### config.mk
export PLATFORM = asap7
export DESIGN_NAME = snn_step_sequencer
export DESIGN_NICKNAME = d
export VERILOG_FILES = /design/src/rtl/snn_step_sequencer.sv
export SDC_FILE = /design/constraint.sdc
export NUM_CORES = 1
export LEC_CHECK = 0
export BUFFER_PORTS_ARGS = -buffer_cell BUFx2_ASAP7_75t_R
export CORE_MARGIN = 1
export CORE_UTILIZATION = 35
export CORNER = BC
export CTS_CLUSTER_SIZE = 25
export DETAILED_ROUTE_END_ITERATION = 6
export SYNTH_ARGS = -nofsm -noshare
export SYNTH_HDL_FRONTEND = slang
export SYNTH_SLANG_ARGS = --single-unit
### constraint.sdc
# times in ps, capacitances in fF
create_clock -name clk -period 550 [get_ports clk]
set_clock_uncertainty 10 [all_clocks]
set_input_delay 165 -clock clk [delete_from_list [all_inputs] [get_ports clk]]
set_output_delay 165 -clock clk [all_outputs]
set_load 0.5 [all_outputs]
### src/rtl/snn_step_sequencer.sv
// -----------------------------------------------------------------------------
// snn_step_sequencer
//
// Multi-cycle controller for one inference-plus-learning step of a 2-input,
// 2-output shift-weight spiking layer pair. The layer-1 sums, the layer-1
// fire/shift products, the layer-2 sums, the weight update and the published
// result each get their own registered state.
//
// Sequence: IDLE -> SUM1 -> FIRE1 -> SUM2 -> [UPDATE if learn_en] -> DONE -> IDLE
//
// Optional build macro: SNN_REWARD_EN
//   Adds a 'reward' input, sampled in SUM2. With reward=0 the weight update
//   applies negated (anti-Hebbian) deltas. Without the macro the update rule
//   always applies positive reward.
//
// Ports:
//   clk, rst_n   clock, asynchronous active-low reset
//   start        request one step (sampled in IDLE, blocked by write_mode)
//   ui_in        input pair A, nibbles [7:4] and [3:0]
//   uio_in       input pair B, nibbles [7:4] and [3:0]
//   write_mode   configuration mode
//   wr_en        weight write strobe (IDLE and write_mode only)
//   wr_addr      0=w1(A->1) 1=w2(A->2) 2=w3(B->1) 3=w4(B->2)
//   wr_data      signed 5-bit weight value
//   learn_en     enables the UPDATE state (sampled in SUM2)
//   reward       (SNN_REWARD_EN only) reward polarity for the update
//   busy         high in every state except IDLE
//   done         one-cycle pulse while in DONE
//   prediction   registered result of the last step
//   spike        {outB, outA, preB, preA} of the last step, registered
//   weights      {w4, w3, w2, w1}
// -----------------------------------------------------------------------------
module snn_step_sequencer #(
    parameter logic [7:0] TH1  = 8'h01,
    parameter logic [7:0] TH2  = 8'h01,
    parameter int         WMAX = 15,
    parameter int         WMIN = -16
) (
    input  logic        clk,
    input  logic        rst_n,
    input  logic        start,
    input  logic [7:0]  ui_in,
    input  logic [7:0]  uio_in,
    input  logic        write_mode,
    input  logic        wr_en,
    input  logic [1:0]  wr_addr,
    input  logic [4:0]  wr_data,
    input  logic        learn_en,
`ifdef SNN_REWARD_EN
    input  logic        reward,
`endif
    output logic        busy,
    output logic        done,
    output logic [7:0]  prediction,
    output logic [3:0]  spike,
    output logic [19:0] weights
);

    typedef enum logic [2:0] {
        S_IDLE, S_SUM1, S_FIRE1, S_SUM2, S_UPDATE, S_DONE
    } state_t;

    state_t state, next_state;

    logic [7:0]        a_q, b_q;           // latched input pairs
    logic [7:0]        s1_q, s2_q;         // layer-1 sums
    logic              pre_a_q, pre_b_q;   // layer-1 spikes
    logic [7:0]        n_q [4];            // shifted products, indexed like the weights
    logic [7:0]        t1_q, t2_q;         // layer-2 sums
    logic              out1_q, out2_q;     // layer-2 spikes
    logic signed [4:0] w_q [4];            // w1..w4
    logic              reward_eff;

    logic [7:0] s1_c, s2_c, t1_c, t2_c;

    // Signed shift: left for w>=0 (truncated to 8 bits), logical right for
    // w<0. The magnitude is taken in 6 bits so that w=-16 yields 16.
    function automatic logic [7:0] shift_w(input logic [7:0] x, input logic signed [4:0] w);
        logic [5:0] amt;
        if (!w[4]) amt = {1'b0, w};
        else       amt = 6'd0 - {w[4], w};
        if (amt >= 6'd8)  return 8'd0;
        else if (!w[4])   return x << amt[2:0];
        else              return x >> amt[2:0];
    endfunction

    // Reward-modulated step: co-active pre/post strengthens, a lone pre or
    // lone post spike weakens; negative reward flips the sign. Saturating.
    function automatic logic signed [4:0] learn_step(input logic signed [4:0] w,
                                                     input logic pre, input logic post,
                                                     input logic rew);
        int d;
        int v;
        d = 0;
        if (pre && post)      d = 1;
        else if (pre || post) d = -1;
        if (!rew) d = -d;
        v = int'(w) + d;
        if (v > WMAX)      v = WMAX;
        else if (v < WMIN) v = WMIN;
        return 5'(v);
    endfunction

    assign s1_c = {4'd0, a_q[7:4]} + {4'd0, a_q[3:0]};
    assign s2_c = {4'd0, b_q[7:4]} + {4'd0, b_q[3:0]};
    assign t1_c = n_q[0] + n_q[2];
    assign t2_c = n_q[1] + n_q[3];

    assign busy    = (state != S_IDLE);
    assign done    = (state == S_DONE);
    assign weights = {w_q[3], w_q[2], w_q[1], w_q[0]};

    always_ff @(posedge clk or negedge rst_n) begin
        // NOTE: sequential state uses non-blocking assignments so every
        // register sees pre-edge values regardless of statement order.
        if (!rst_n) state <= S_IDLE;
        else        state <= next_state;
    end

    always_comb begin
        // NOTE: default assigned first so no path leaves next_state unassigned
        // (which would infer a latch).
        next_state = state;
        unique case (state)
            S_IDLE:   if (start && !write_mode) next_state = S_SUM1;
            S_SUM1:   next_state = S_FIRE1;
            S_FIRE1:  next_state = S_SUM2;
            S_SUM2:   next_state = learn_en ? S_UPDATE : S_DONE;
            S_UPDATE: next_state = S_DONE;
            S_DONE:   next_state = S_IDLE;
            default:  next_state = S_IDLE;
        endcase
    end

`ifdef SNN_REWARD_EN
    logic reward_q;
    always_ff @(posedge clk or negedge rst_n) begin
        if (!rst_n)                reward_q <= 1'b0;
        else if (state == S_SUM2)  reward_q <= reward;
    end
    assign reward_eff = reward_q;
`else
    assign reward_eff = 1'b1;
`endif

    always_ff @(posedge clk or negedge rst_n) begin
        if (!rst_n) begin
            a_q        <= '0;
            b_q        <= '0;
            s1_q       <= '0;
            s2_q       <= '0;
            pre_a_q    <= 1'b0;
            pre_b_q    <= 1'b0;
            t1_q       <= '0;
            t2_q       <= '0;
            out1_q     <= 1'b0;
            out2_q     <= 1'b0;
            prediction <= '0;
            spike      <= '0;
            // NOTE: the weights are architectural state with a defined reset
            // value, so unlike a RAM this small array is reset.
            for (int i = 0; i < 4; i++) begin
                n_q[i] <= '0;
                w_q[i] <= '0;
            end
        end else begin
            unique case (state)
                S_IDLE: begin
                    // write_mode blocks start, so a simultaneous write wins.
                    if (write_mode && wr_en) w_q[wr_addr] <= wr_data;
                    if (start && !write_mode) begin
                        a_q <= ui_in;
                        b_q <= uio_in;
                    end
                end
                S_SUM1: begin
                    s1_q    <= s1_c;
                    s2_q    <= s2_c;
                    pre_a_q <= (s1_c > TH1);
                    pre_b_q <= (s2_c > TH2);
                end
                S_FIRE1: begin
                    n_q[0] <= pre_a_q ? shift_w(s1_q, w_q[0]) : 8'd0;
                    n_q[1] <= pre_a_q ? shift_w(s1_q, w_q[1]) : 8'd0;
                    n_q[2] <= pre_b_q ? shift_w(s2_q, w_q[2]) : 8'd0;
                    n_q[3] <= pre_b_q ? shift_w(s2_q, w_q[3]) : 8'd0;
                end
                S_SUM2: begin
                    t1_q   <= t1_c;
                    t2_q   <= t2_c;
                    out1_q <= (t1_c > TH1);
                    out2_q <= (t2_c > TH2);
                end
                S_UPDATE: begin
                    // All four weights commit on this single edge.
                    w_q[0] <= learn_step(w_q[0], pre_a_q, out1_q, reward_eff);
                    w_q[1] <= learn_step(w_q[1], pre_a_q, out2_q, reward_eff);
                    w_q[2] <= learn_step(w_q[2], pre_b_q, out1_q, reward_eff);
                    w_q[3] <= learn_step(w_q[3], pre_b_q, out2_q, reward_eff);
                end
                S_DONE: begin
                    prediction <= (out1_q ? t1_q : 8'd0) + (out2_q ? t2_q : 8'd0);
                    spike      <= {out2_q, out1_q, pre_b_q, pre_a_q};
                end
                default: ;
            endcase
        end
    end

endmodule

==> results.ini, run 1 <==
[run_status]
status=finished clean

[cts]
cts_setup_buffers=0
htreeDepth=4
cts-root-buf=BUFx4
clk_pin_slew_ps=11
cts_resized=0
clk_path_buf_depth=2
cts.sinks=113
postCtsHoldBufs=0
tritoncts=built
cts_buffers=17
clkLatencyLatePin_ps=62

[routing]
drc=0
ant_nets=0
routed_wl_mm=2.728
wl_m2_mm=1.120
wl_per_cell_um=2.155
dr_wl_m4_um=196
drt_iter0_drc=252
drtPass1Iterations=3
vias_per_cell=7.256
m3_wirelength_mm=1.383
vias=9186

[setup_path]
required_ps=375
worstSetupPathType=reg2out
cp_cell_sequence=INVx1 > OR3x1 > INVx2 > BUFx2
cp.arrival_ps=267
slowest_stage=DFFASRHQNx1
start_kind=flip-flop
cp_max_fo=19
max_stage_delay_ps=62
critPathCaptureType=primary output

[synth]
synth_simple_gate_area_share_pct=21.12
synth_comb_area_leader=compound AO/OA/AOI/OAI gates
synth_seq_cells=113
syn_area_per_cell_um2=0.1313
synth_top_flop_cell=DFFASRHQNx1
synth_area_um2=128.7
yosysSeqAreaShare_pct=33.30
synth.top_cells.by_area=DFFASRHQNx1, AO21x1, OA21x2, NAND2x1, XNOR2x2
synth_area_leader_cell=DFFASRHQNx1
synth_top_area_share_pct=33.30
ys_types=42
yosysWarnings=1
synthCells=980
synth_xor_area_share_pct=6.233
async_flop_share_pct=100.0
synth-compound-area-share_pct=26.63
synth_fa_ha_area_share_pct=5.542

[global_route]
use_m4_pct=1.979
grt_usage_pct=7.325
m2_usage_pct=17.35
use_m3_pct=15.11
grt_max_degree=58
busiest_layer=M2
grt_pass1_vias=8231
grt_overflow=0
grt_pass1_wl_mm=4.275

[sta]
finalMaxSlewViolations=0
min_period_ps=442.3
max_freq_mhz=2261
setup_violations=0
maxSlewHeadroom_pct=32.86
tightest_slew_ps=214.8
fin_crit_sh_pct=80.42
grt_setup_unrepaired=no
finalSetupTns_ps=0
finalHoldViolCount=0

[place]
io_buffers=62
dp_hpwl_mm=2.064
gp_congestion=0.5739

[hold_path]
min_path_type=reg2reg

[flow_run]
drv_cap=0

[final_layout]
synthToLayoutAreaGrowth_pct=11.31
layout_common_cells=DFFASRHQNx1, TIEHIx1, AO21x1
drive_gt1_share_pct=30.46
finalNetCount=1168
n_antenna_cell=0

[pwr]
p_leak_nw=76.64
ir_drop_v=0.004062
powerDensity_nw_per_um2=22480
total_power_mw=3.220

[die]
num_rows=70
ios=63
die_h_um=21.17
core_um2=361.3
die_width_um=21.17
die_area_um2=448.3
start_util_pct=35.61

[path summary, 6_finish.rpt]
kind / from / endpoint / slack (ps) / cells after the start
setup / recovery: state[1]$_DFFE_PN0P_ / done / 108 / 4
hold / removal: n_q[1]$_DFFE_PN0P_ / n_q[1]$_DFFE_PN0P_ / 29 / 1
setup reg to reg: pre_a_q$_DFFE_PN0P_ / weights[6]$_DFFE_PN0P_ / 155 / 10
hold reg to reg: n_q[1]$_DFFE_PN0P_ / n_q[1]$_DFFE_PN0P_ / 29 / 1
max in group asynchronous: rst_n / spike[2]$_DFFE_PN0P_ / 315 / 2
min in group asynchronous: rst_n / weights[17]$_DFFE_PN0P_ / 129 / 1
[registers in the layout, indices dropped and copies added, names as in the netlist, 3 cells and up]
register / flops
t2_q: 8
spike: 4
n_q: 32
weights: 20
s1_q: 5
t1_q: 8
s2_q: 5
b_q: 8
prediction: 8
a_q: 8
state: 3
[Yosys cell counts, types with 11 or more instances]
cell / n
OR3x1: 59
AO21x1: 107
OAI21x1: 20
AND2x2: 46
DFFASRHQNx1: 113
OA21x2: 76
OAI22x1: 24
XOR2x2: 11
NAND2x1: 72
XNOR2x2: 39
AND3x1: 23
OR2x2: 16
NOR2x1: 54
INVx1: 91
AOI21x1: 29
OA211x2: 22
MAJx2: 17
OR4x1: 16
BUFx2: 62
FAx1: 24
[area by class of cell]
cell class,count,area (um^2)
fillers,1812,218.1
multi-input cells,705,76.59
flip-flops and latches,113,42.84
repair buffers,70,5.336
tie cells,113,4.943
clock buffers,23,4.593
inverters,95,4.257
well taps,140,4.082
clock inverters,7,0.5686
[stage by stage]
step	instance area, um^2	hold WS (ps)	utilization [%]	worst slack [ps]	std cells
floorplan	133.6	27.30	-	172.8	1092
global placement	138.0	29.18	38.21	169.0	1236
detailed placement	138.0	29.00	38.21	162.5	1236
CTS	143.2	29.23	39.64	106.1	1266
global route	143.2	30.33	39.64	93.86	1266
finish	143.2	29.05	39.64	107.7	1266
[worst max-delay path: cells and delay by family, from the launching register on]
| kind | cells | cell delay [ps] |
|---|---|---|
| DFF | 1 | 62 |
| buffers and inverters | 3 | 92 |
| and+or+nand+nor | 1 | 43 |
[metal layers]
metal	share of wire (%)	up-vias
M1	-	3473
M2	41	5290
M3	51	391
M4	7.2	32
M5	1.0	0
M6	0	0
M7	0	-
[logic make-up (layout without fill, tap and decap cells)]
| logic type | count (synthesis) | in the layout |
|---|---|---|
| AO/OA/AOI/OAI | 312 | 312 |
| flip-flops | 113 | 113 |
| XOR/XNOR | 50 | 50 |
| adder cells (fa/ha/maj) | 41 | 41 |
| AND/OR/NAND/NOR | 302 | 302 |
| buffers and inverters | 161 | 195 |
| other | 1 | 113 |
[report_power, final]
part / internal, mW / switching (mW) / total, mW
Clock: 0.239 / 0.137 / 0.376
Combinational: 1.06 / 0.984 / 2.04
Sequential: 0.510 / 0.290 / 0.800
Total: 1.81 / 1.41 / 3.22
Power figures use the tool's default switching activity.
==> inputs of run 2 (changes only) <==
--- a/config.mk
+++ b/config.mk
@@ -5,6 +5,7 @@
 export SDC_FILE = /design/constraint.sdc
 export NUM_CORES = 1
 export LEC_CHECK = 0
+export ABC_AREA = 1
 export BUFFER_PORTS_ARGS = -buffer_cell BUFx2_ASAP7_75t_R
 export CORE_MARGIN = 1
 export CORE_UTILIZATION = 35
==> constraint.sdc (replaced) <==
# times in ps, capacitances in fF
create_clock -name clk -period 440 [get_ports clk]
set_clock_uncertainty 10 [all_clocks]
set_input_delay 132 -clock clk [delete_from_list [all_inputs] [get_ports clk]]
set_output_delay 132 -clock clk [all_outputs]
set_load 0.5 [all_outputs]
==> run 2 against run 1 <==
Net effect: synthesized cell count shrank 3.3%; utilization grew 0.16 points; non-clock buffer count grew 1; global-route usage grew 0.29 points; total power grew 8.7%; die area shrank 4.3%; combinational power grew 5%; cell area shrank 3.3%; sequential share of layout area grew 1.0 points; register-to-register slack lost 60 ps; clock power grew 28%; via count shrank 6.3%; largest power group unchanged.
==> results.ini, run 2 <==
[cts]
clkLatencyLatePin_ps=63
cts_setup_buffers=0
postCtsHoldBufs=0
htreeDepth=4
clk_pin_slew_ps=11
clk_path_buf_depth=2
cts_buffers=17
cts.sinks=113
cts_resized=0
cts-root-buf=BUFx4
tritoncts=built

[sta]
finalSetupTns_ps=0
fin_crit_sh_pct=83.95
setup_violations=0
min_period_ps=369.4
finalHoldViolCount=0
tightest_slew_ps=177.4
maxSlewHeadroom_pct=44.55
finalMaxSlewViolations=0
max_freq_mhz=2707
grt_setup_unrepaired=no

[die]
core_um2=348.1
ios=63
die_width_um=20.72
die_area_um2=429.2
die_h_um=20.72
num_rows=69
start_util_pct=35.22

[pwr]
pwr-share-seq_pct=24.9
netSwitchingFraction_pct=45.35
powerDensity_nw_per_um2=25250
p_switching_mw=1.586
combPwrFrac_pct=61.4
ir_drop_v=0.005476
p_leak_nw=73.51
p_int_mw=1.912
p_clk_share_pct=13.7

[hold_path]
min_path_type=reg2reg
min_to=n_q[17]$_DFFE_PN0P_
whs_path_depth=1
hp-start=n_q[17]$_DFFE_PN0P_

[final_layout]
n_antenna_cell=0
final_common_cell=AO21x1
final_cell_area_um2=138.5
largest_reg_flops=32
layout_common_cells=AO21x1, NOR2x1, INVx1
synthToLayoutAreaGrowth_pct=13.00
regMostFlops=n_q
finalNetCount=1160
drive_gt1_share_pct=24.60
fin_cells=1256

[routing]
drt_iter0_drc=222
vias_per_cell=6.850
routed_wl_mm=2.652
vias=8604
wl_per_cell_um=2.111
ant_nets=0
drc=0
drtPass1Iterations=4

[setup_path]
reg2reg_from=weights[10]$_DFFE_PN0P_
critPathCaptureType=primary output
r2r_end=weights[10]$_DFFE_PN0P_
rr_worst_depth=9
cp.arrival_ps=227
cp_max_fo=19
required_ps=298
r2r_slack_ps=95
start_kind=flip-flop
worstSetupPathType=reg2out

[global_route]
grt_usage_pct=7.618
grt_overflow=0
grt_max_degree=59
grt_pass1_vias=7803
grt_pass1_wl_mm=4.162

[place]
dp_hpwl_mm=2.083
gp_congestion=0.5722
placed_area_um2=133.2
io_buffers=62
placed_cells=1226

[synth]
synth_area_leader_cell=DFFASRHQNx1
ys_types=39
yosysSeqAreaShare_pct=34.94
synth_area_um2=122.6
async_flop_share_pct=100.0
yosysMostFrequentCell=AO21x1
synth.top_cells.by_area=DFFASRHQNx1, AO21x1, NOR2x1, XOR2x2, NAND2x1
synth_top_cells_by_count=AO21x1, NOR2x1, INVx1
syn_area_per_cell_um2=0.1293
synthCells=948
synth_seq_cells=113
synth_top_flop_cell=DFFASRHQNx1
synth_top_area_share_pct=34.94
yosysWarnings=1

[run_status]
status=finished clean

[flow_run]
drv_cap=0

run 2: layout make-up:
class                   count  area (um^2)
tie cells                 113        4.943
flip-flops and latches    113        42.84
fillers                  1727        209.5
clock inverters             6       0.5249
multi-input cells         664        70.36
clock buffers              24        4.768
repair buffers             71        5.307
well taps                 138        4.024
inverters                 127        5.774
run 2: worst max path at each step:
| stage | depth (start not counted) | to | from | slack [ps] |
|---|---|---|---|---|
| after floorplan | 14 | prediction[7]$_DFFE_PN0P_ | out1_q$_DFFE_PN0P_ | 126 |
| after global placement | 9 | weights[10]$_DFFE_PN0P_ | weights[10]$_DFFE_PN0P_ | 102 |
| after detailed placement | 9 | weights[10]$_DFFE_PN0P_ | weights[10]$_DFFE_PN0P_ | 96 |
| after CTS | 4 | done | state[2]$_DFFE_PN0P_ | 73 |
| after global routing | 4 | done | state[2]$_DFFE_PN0P_ | 66 |
| final | 4 | done | state[2]$_DFFE_PN0P_ | 71 |
run 2: layer usage:
layer  up-vias  wire (um)  GRT usage, %  part of all wire [%]
M1        3289          -             -                     -
M2        4881       1054         17.70                    40
M3         403       1366         15.92                    52
M4          31        201         2.192                   7.6
M5           0         30         1.213                   1.1
M6           0          0             0                     0
M7           -          0             0                     0
run 2: power by group through the flow:
stage	registers, mW	logic (mW)	clock network (mW)
finish	0.871	2.15	0.481
detailed placement	0.880	2.15	0
global placement	0.878	2.14	0
floorplan	0.771	2.02	0
global route	0.887	2.25	0.498
CTS	0.873	2.15	0.485
run 2: critical path, stage by stage, from the launching register on:
cell         delay, ps
DFFASRHQNx1         64
INVx1               21
AND3x1              21
BUFx3               25
BUFx2               22
run 2: kinds of logic (layout without fill, tap and decap cells):
logic type | Yosys count | in the layout | synth area share, %
AOI/OAI and AO/OA | 306 | 306 | 26.65
adders and majority gates | 25 | 25 | 4.103
xor gates and xnor gates | 43 | 43 | 5.625
other | 1 | 113 | 0.03568
DFF | 113 | 113 | 34.94
and+or+nand+nor | 290 | 290 | 21.01
buffers and inverters | 170 | 228 | 7.635
run 2: per-stage QoR:
stage | utilization, % | hold WS (ps) | power [mW] | worst slack (ps)
final | 39.80 | 29.68 | 3.498 | 70.64
after global routing | 39.80 | 31.70 | 3.635 | 66.50
after CTS | 39.80 | 30.04 | 3.510 | 73.23
after detailed placement | 38.28 | 29.75 | 3.026 | 96.05
after global placement | 38.28 | 29.67 | 3.018 | 102.4
after floorplan | - | 27.90 | 2.795 | 126.3
==> inputs of run 3 (changes only) <==
==> constraint.sdc (replaced) <==
# times in ps, capacitances in fF
create_clock -name clk -period 310 [get_ports clk]
set_clock_uncertainty 10 [all_clocks]
set_input_delay 93 -clock clk [delete_from_list [all_inputs] [get_ports clk]]
set_output_delay 93 -clock clk [all_outputs]
set_load 0.5 [all_outputs]
==> run 3 against run 2 <==
Net effect: global-route usage is essentially flat; clock power grew 45%; first-iteration DRC count shrank 43%; total power grew 49%; register-to-register slack lost 89 ps; via count grew 2.4%; combinational power grew 55%; wire length is the same; non-clock buffer count grew 44; sequential power grew 33%; cell count grew 3.7%.
==> results.ini, run 3 (synthesized netlist as in run 2, its figures left out) <==
[run_status]
status=finished clean

[setup_path]
reg2reg_from=out1_q$_DFFE_PN0P_
r2r_end=weights[11]$_DFFE_PN0P_
rr_worst_depth=11
start_kind=flip-flop
r2r_slack_ps=5
critPathCaptureType=flip-flop
cp.arrival_ps=341
cp_max_fo=6
cp_cell_sequence=BUFx6f > XOR2x2 > BUFx6f > XOR2x2 > AO32x1 > FAx1 > BUFx3 > AOI21x1 > BUFx3 > OAI21x1 > AOI22x1
required_ps=346
max_stage_delay_ps=47
worstSetupPathType=reg2reg
slowest_stage=DFFASRHQNx1

[die]
core_um2=348.1
die_area_um2=429.2
die_width_um=20.72
die_h_um=20.72
ios=63
start_util_pct=35.22
num_rows=69

[cts]
clkLatencyLatePin_ps=63
cts-root-buf=BUFx4
htreeDepth=4
clk_pin_slew_ps=12
postCtsHoldBufs=0
cts_buffers=17
clk_path_buf_depth=2
tritoncts=built
cts.sinks=113

[sta]
min_period_ps=304.5
fin_ws_ps=5.484
finalSetupTns_ps=0
grt_setup_unrepaired=yes
setup_violations=0
finalHoldViolCount=0
fin_crit_sh_pct=98.23
maxSlewHeadroom_pct=62.34
tightest_slew_ps=120.5
max_freq_mhz=3284
finalMaxSlewViolations=0

[routing]
vias=8810
routed_wl_mm=2.652
vias_per_cell=6.767
wl_per_cell_um=2.037
drtPass1Iterations=3
drt_iter0_drc=127
drc=0
ant_nets=0

[hold_path]
min_path_type=reg2reg
min_to=n_q[17]$_DFFE_PN0P_
whs_path_depth=1
hp-start=n_q[17]$_DFFE_PN0P_

[final_layout]
layout_common_cells=AO21x1, NOR2x1, DFFASRHQNx1, TIEHIx1, INVx1
synthToLayoutAreaGrowth_pct=16.85
n_antenna_cell=0
n_fill_cell=1766
largest_reg_flops=32
fin_cells=1302
regMostFlops=n_q
final_common_cell=AO21x1
finalNetCount=1204
drive_gt1_share_pct=28.26

[global_route]
grt_overflow=0
grt_pass1_vias=8047
grt_max_degree=33
grt_usage_pct=7.632
grt_pass1_wl_mm=4.179

[place]
io_buffers=62
gp_congestion=0.5677
dp_hpwl_mm=2.120
placed_cells=1253
post-place-ws_ps=2.553

[pwr]
ir_drop_v=0.007448
p_leak_nw=78.04
total_power_mw=5.197
powerDensity_nw_per_um2=36270

[flow_run]
drv_cap=0

## run 3: per-stage QoR
stage | hold WS, ps | utilization, % | cell area, um^2
after floorplan | 27.90 | - | 127.6
after global placement | 29.51 | 39.08 | 136.0
after detailed placement | 29.49 | 39.08 | 136.0
after CTS | 29.57 | 40.65 | 141.5
after global routing | 28.52 | 41.16 | 143.3
final | 29.76 | 41.16 | 143.3
## run 3: worst max path at each step
stage,to,depth (start not counted),slack [ps],from
6_report,weights[11]$_DFFE_PN0P_,11,5,out1_q$_DFFE_PN0P_
3_5_place_dp,weights[10]$_DFFE_PN0P_,9,3,out1_q$_DFFE_PN0P_
3_3_place_gp,weights[5]$_DFFE_PN0P_,10,7,out2_q$_DFFE_PN0P_
2_1_floorplan,prediction[7]$_DFFE_PN0P_,14,2,out1_q$_DFFE_PN0P_
5_1_grt,weights[1]$_DFFE_PN0P_,11,-3,out1_q$_DFFE_PN0P_
4_1_cts,weights[10]$_DFFE_PN0P_,9,0.02,out1_q$_DFFE_PN0P_
## run 3: what timing repair did
action                     CTS  global route
gates resized for setup      0            10
setup endpoints to repair    0            11
setup buffers                0            18
## run 3: final cells by class
| class | instances | area, um^2 | share of cell area [%] |
|---|---|---|---|
| clock buffer | 26 | 4.972 | 3.470 |
| clock inverter | 6 | 0.4811 | 0.3358 |
| inverter | 127 | 5.876 | 4.101 |
| multi-input combinational | 664 | 70.48 | 49.20 |
| sequential | 113 | 42.84 | 29.90 |
| tap | 138 | 4.024 | 2.809 |
| tie | 113 | 4.943 | 3.450 |
| timing repair buffer | 115 | 9.652 | 6.737 |
## run 3: power breakdown
group          internal [mW]  switching [mW]
clock                  0.452           0.244
combinational           1.58            1.76
sequential             0.857           0.305
total                   2.89            2.30
## run 3: routing by layer
metal	wire length (um)	vias up	global-route usage, %
M5	38	0	1.542
M2	1047	5005	17.32
M3	1366	393	15.96
M7	0	-	0
M6	0	0	0
M1	-	3377	-
M4	199	35	2.291
## run 3: critical path, delay by kind of cell, from the launching register on
family,cells,cell delay [ps]
xor gates and xnor gates,2,50
AOI/OAI and AO/OA,4,60
adders and majority gates,1,46
buffers and inverters,4,71
DFF,1,47
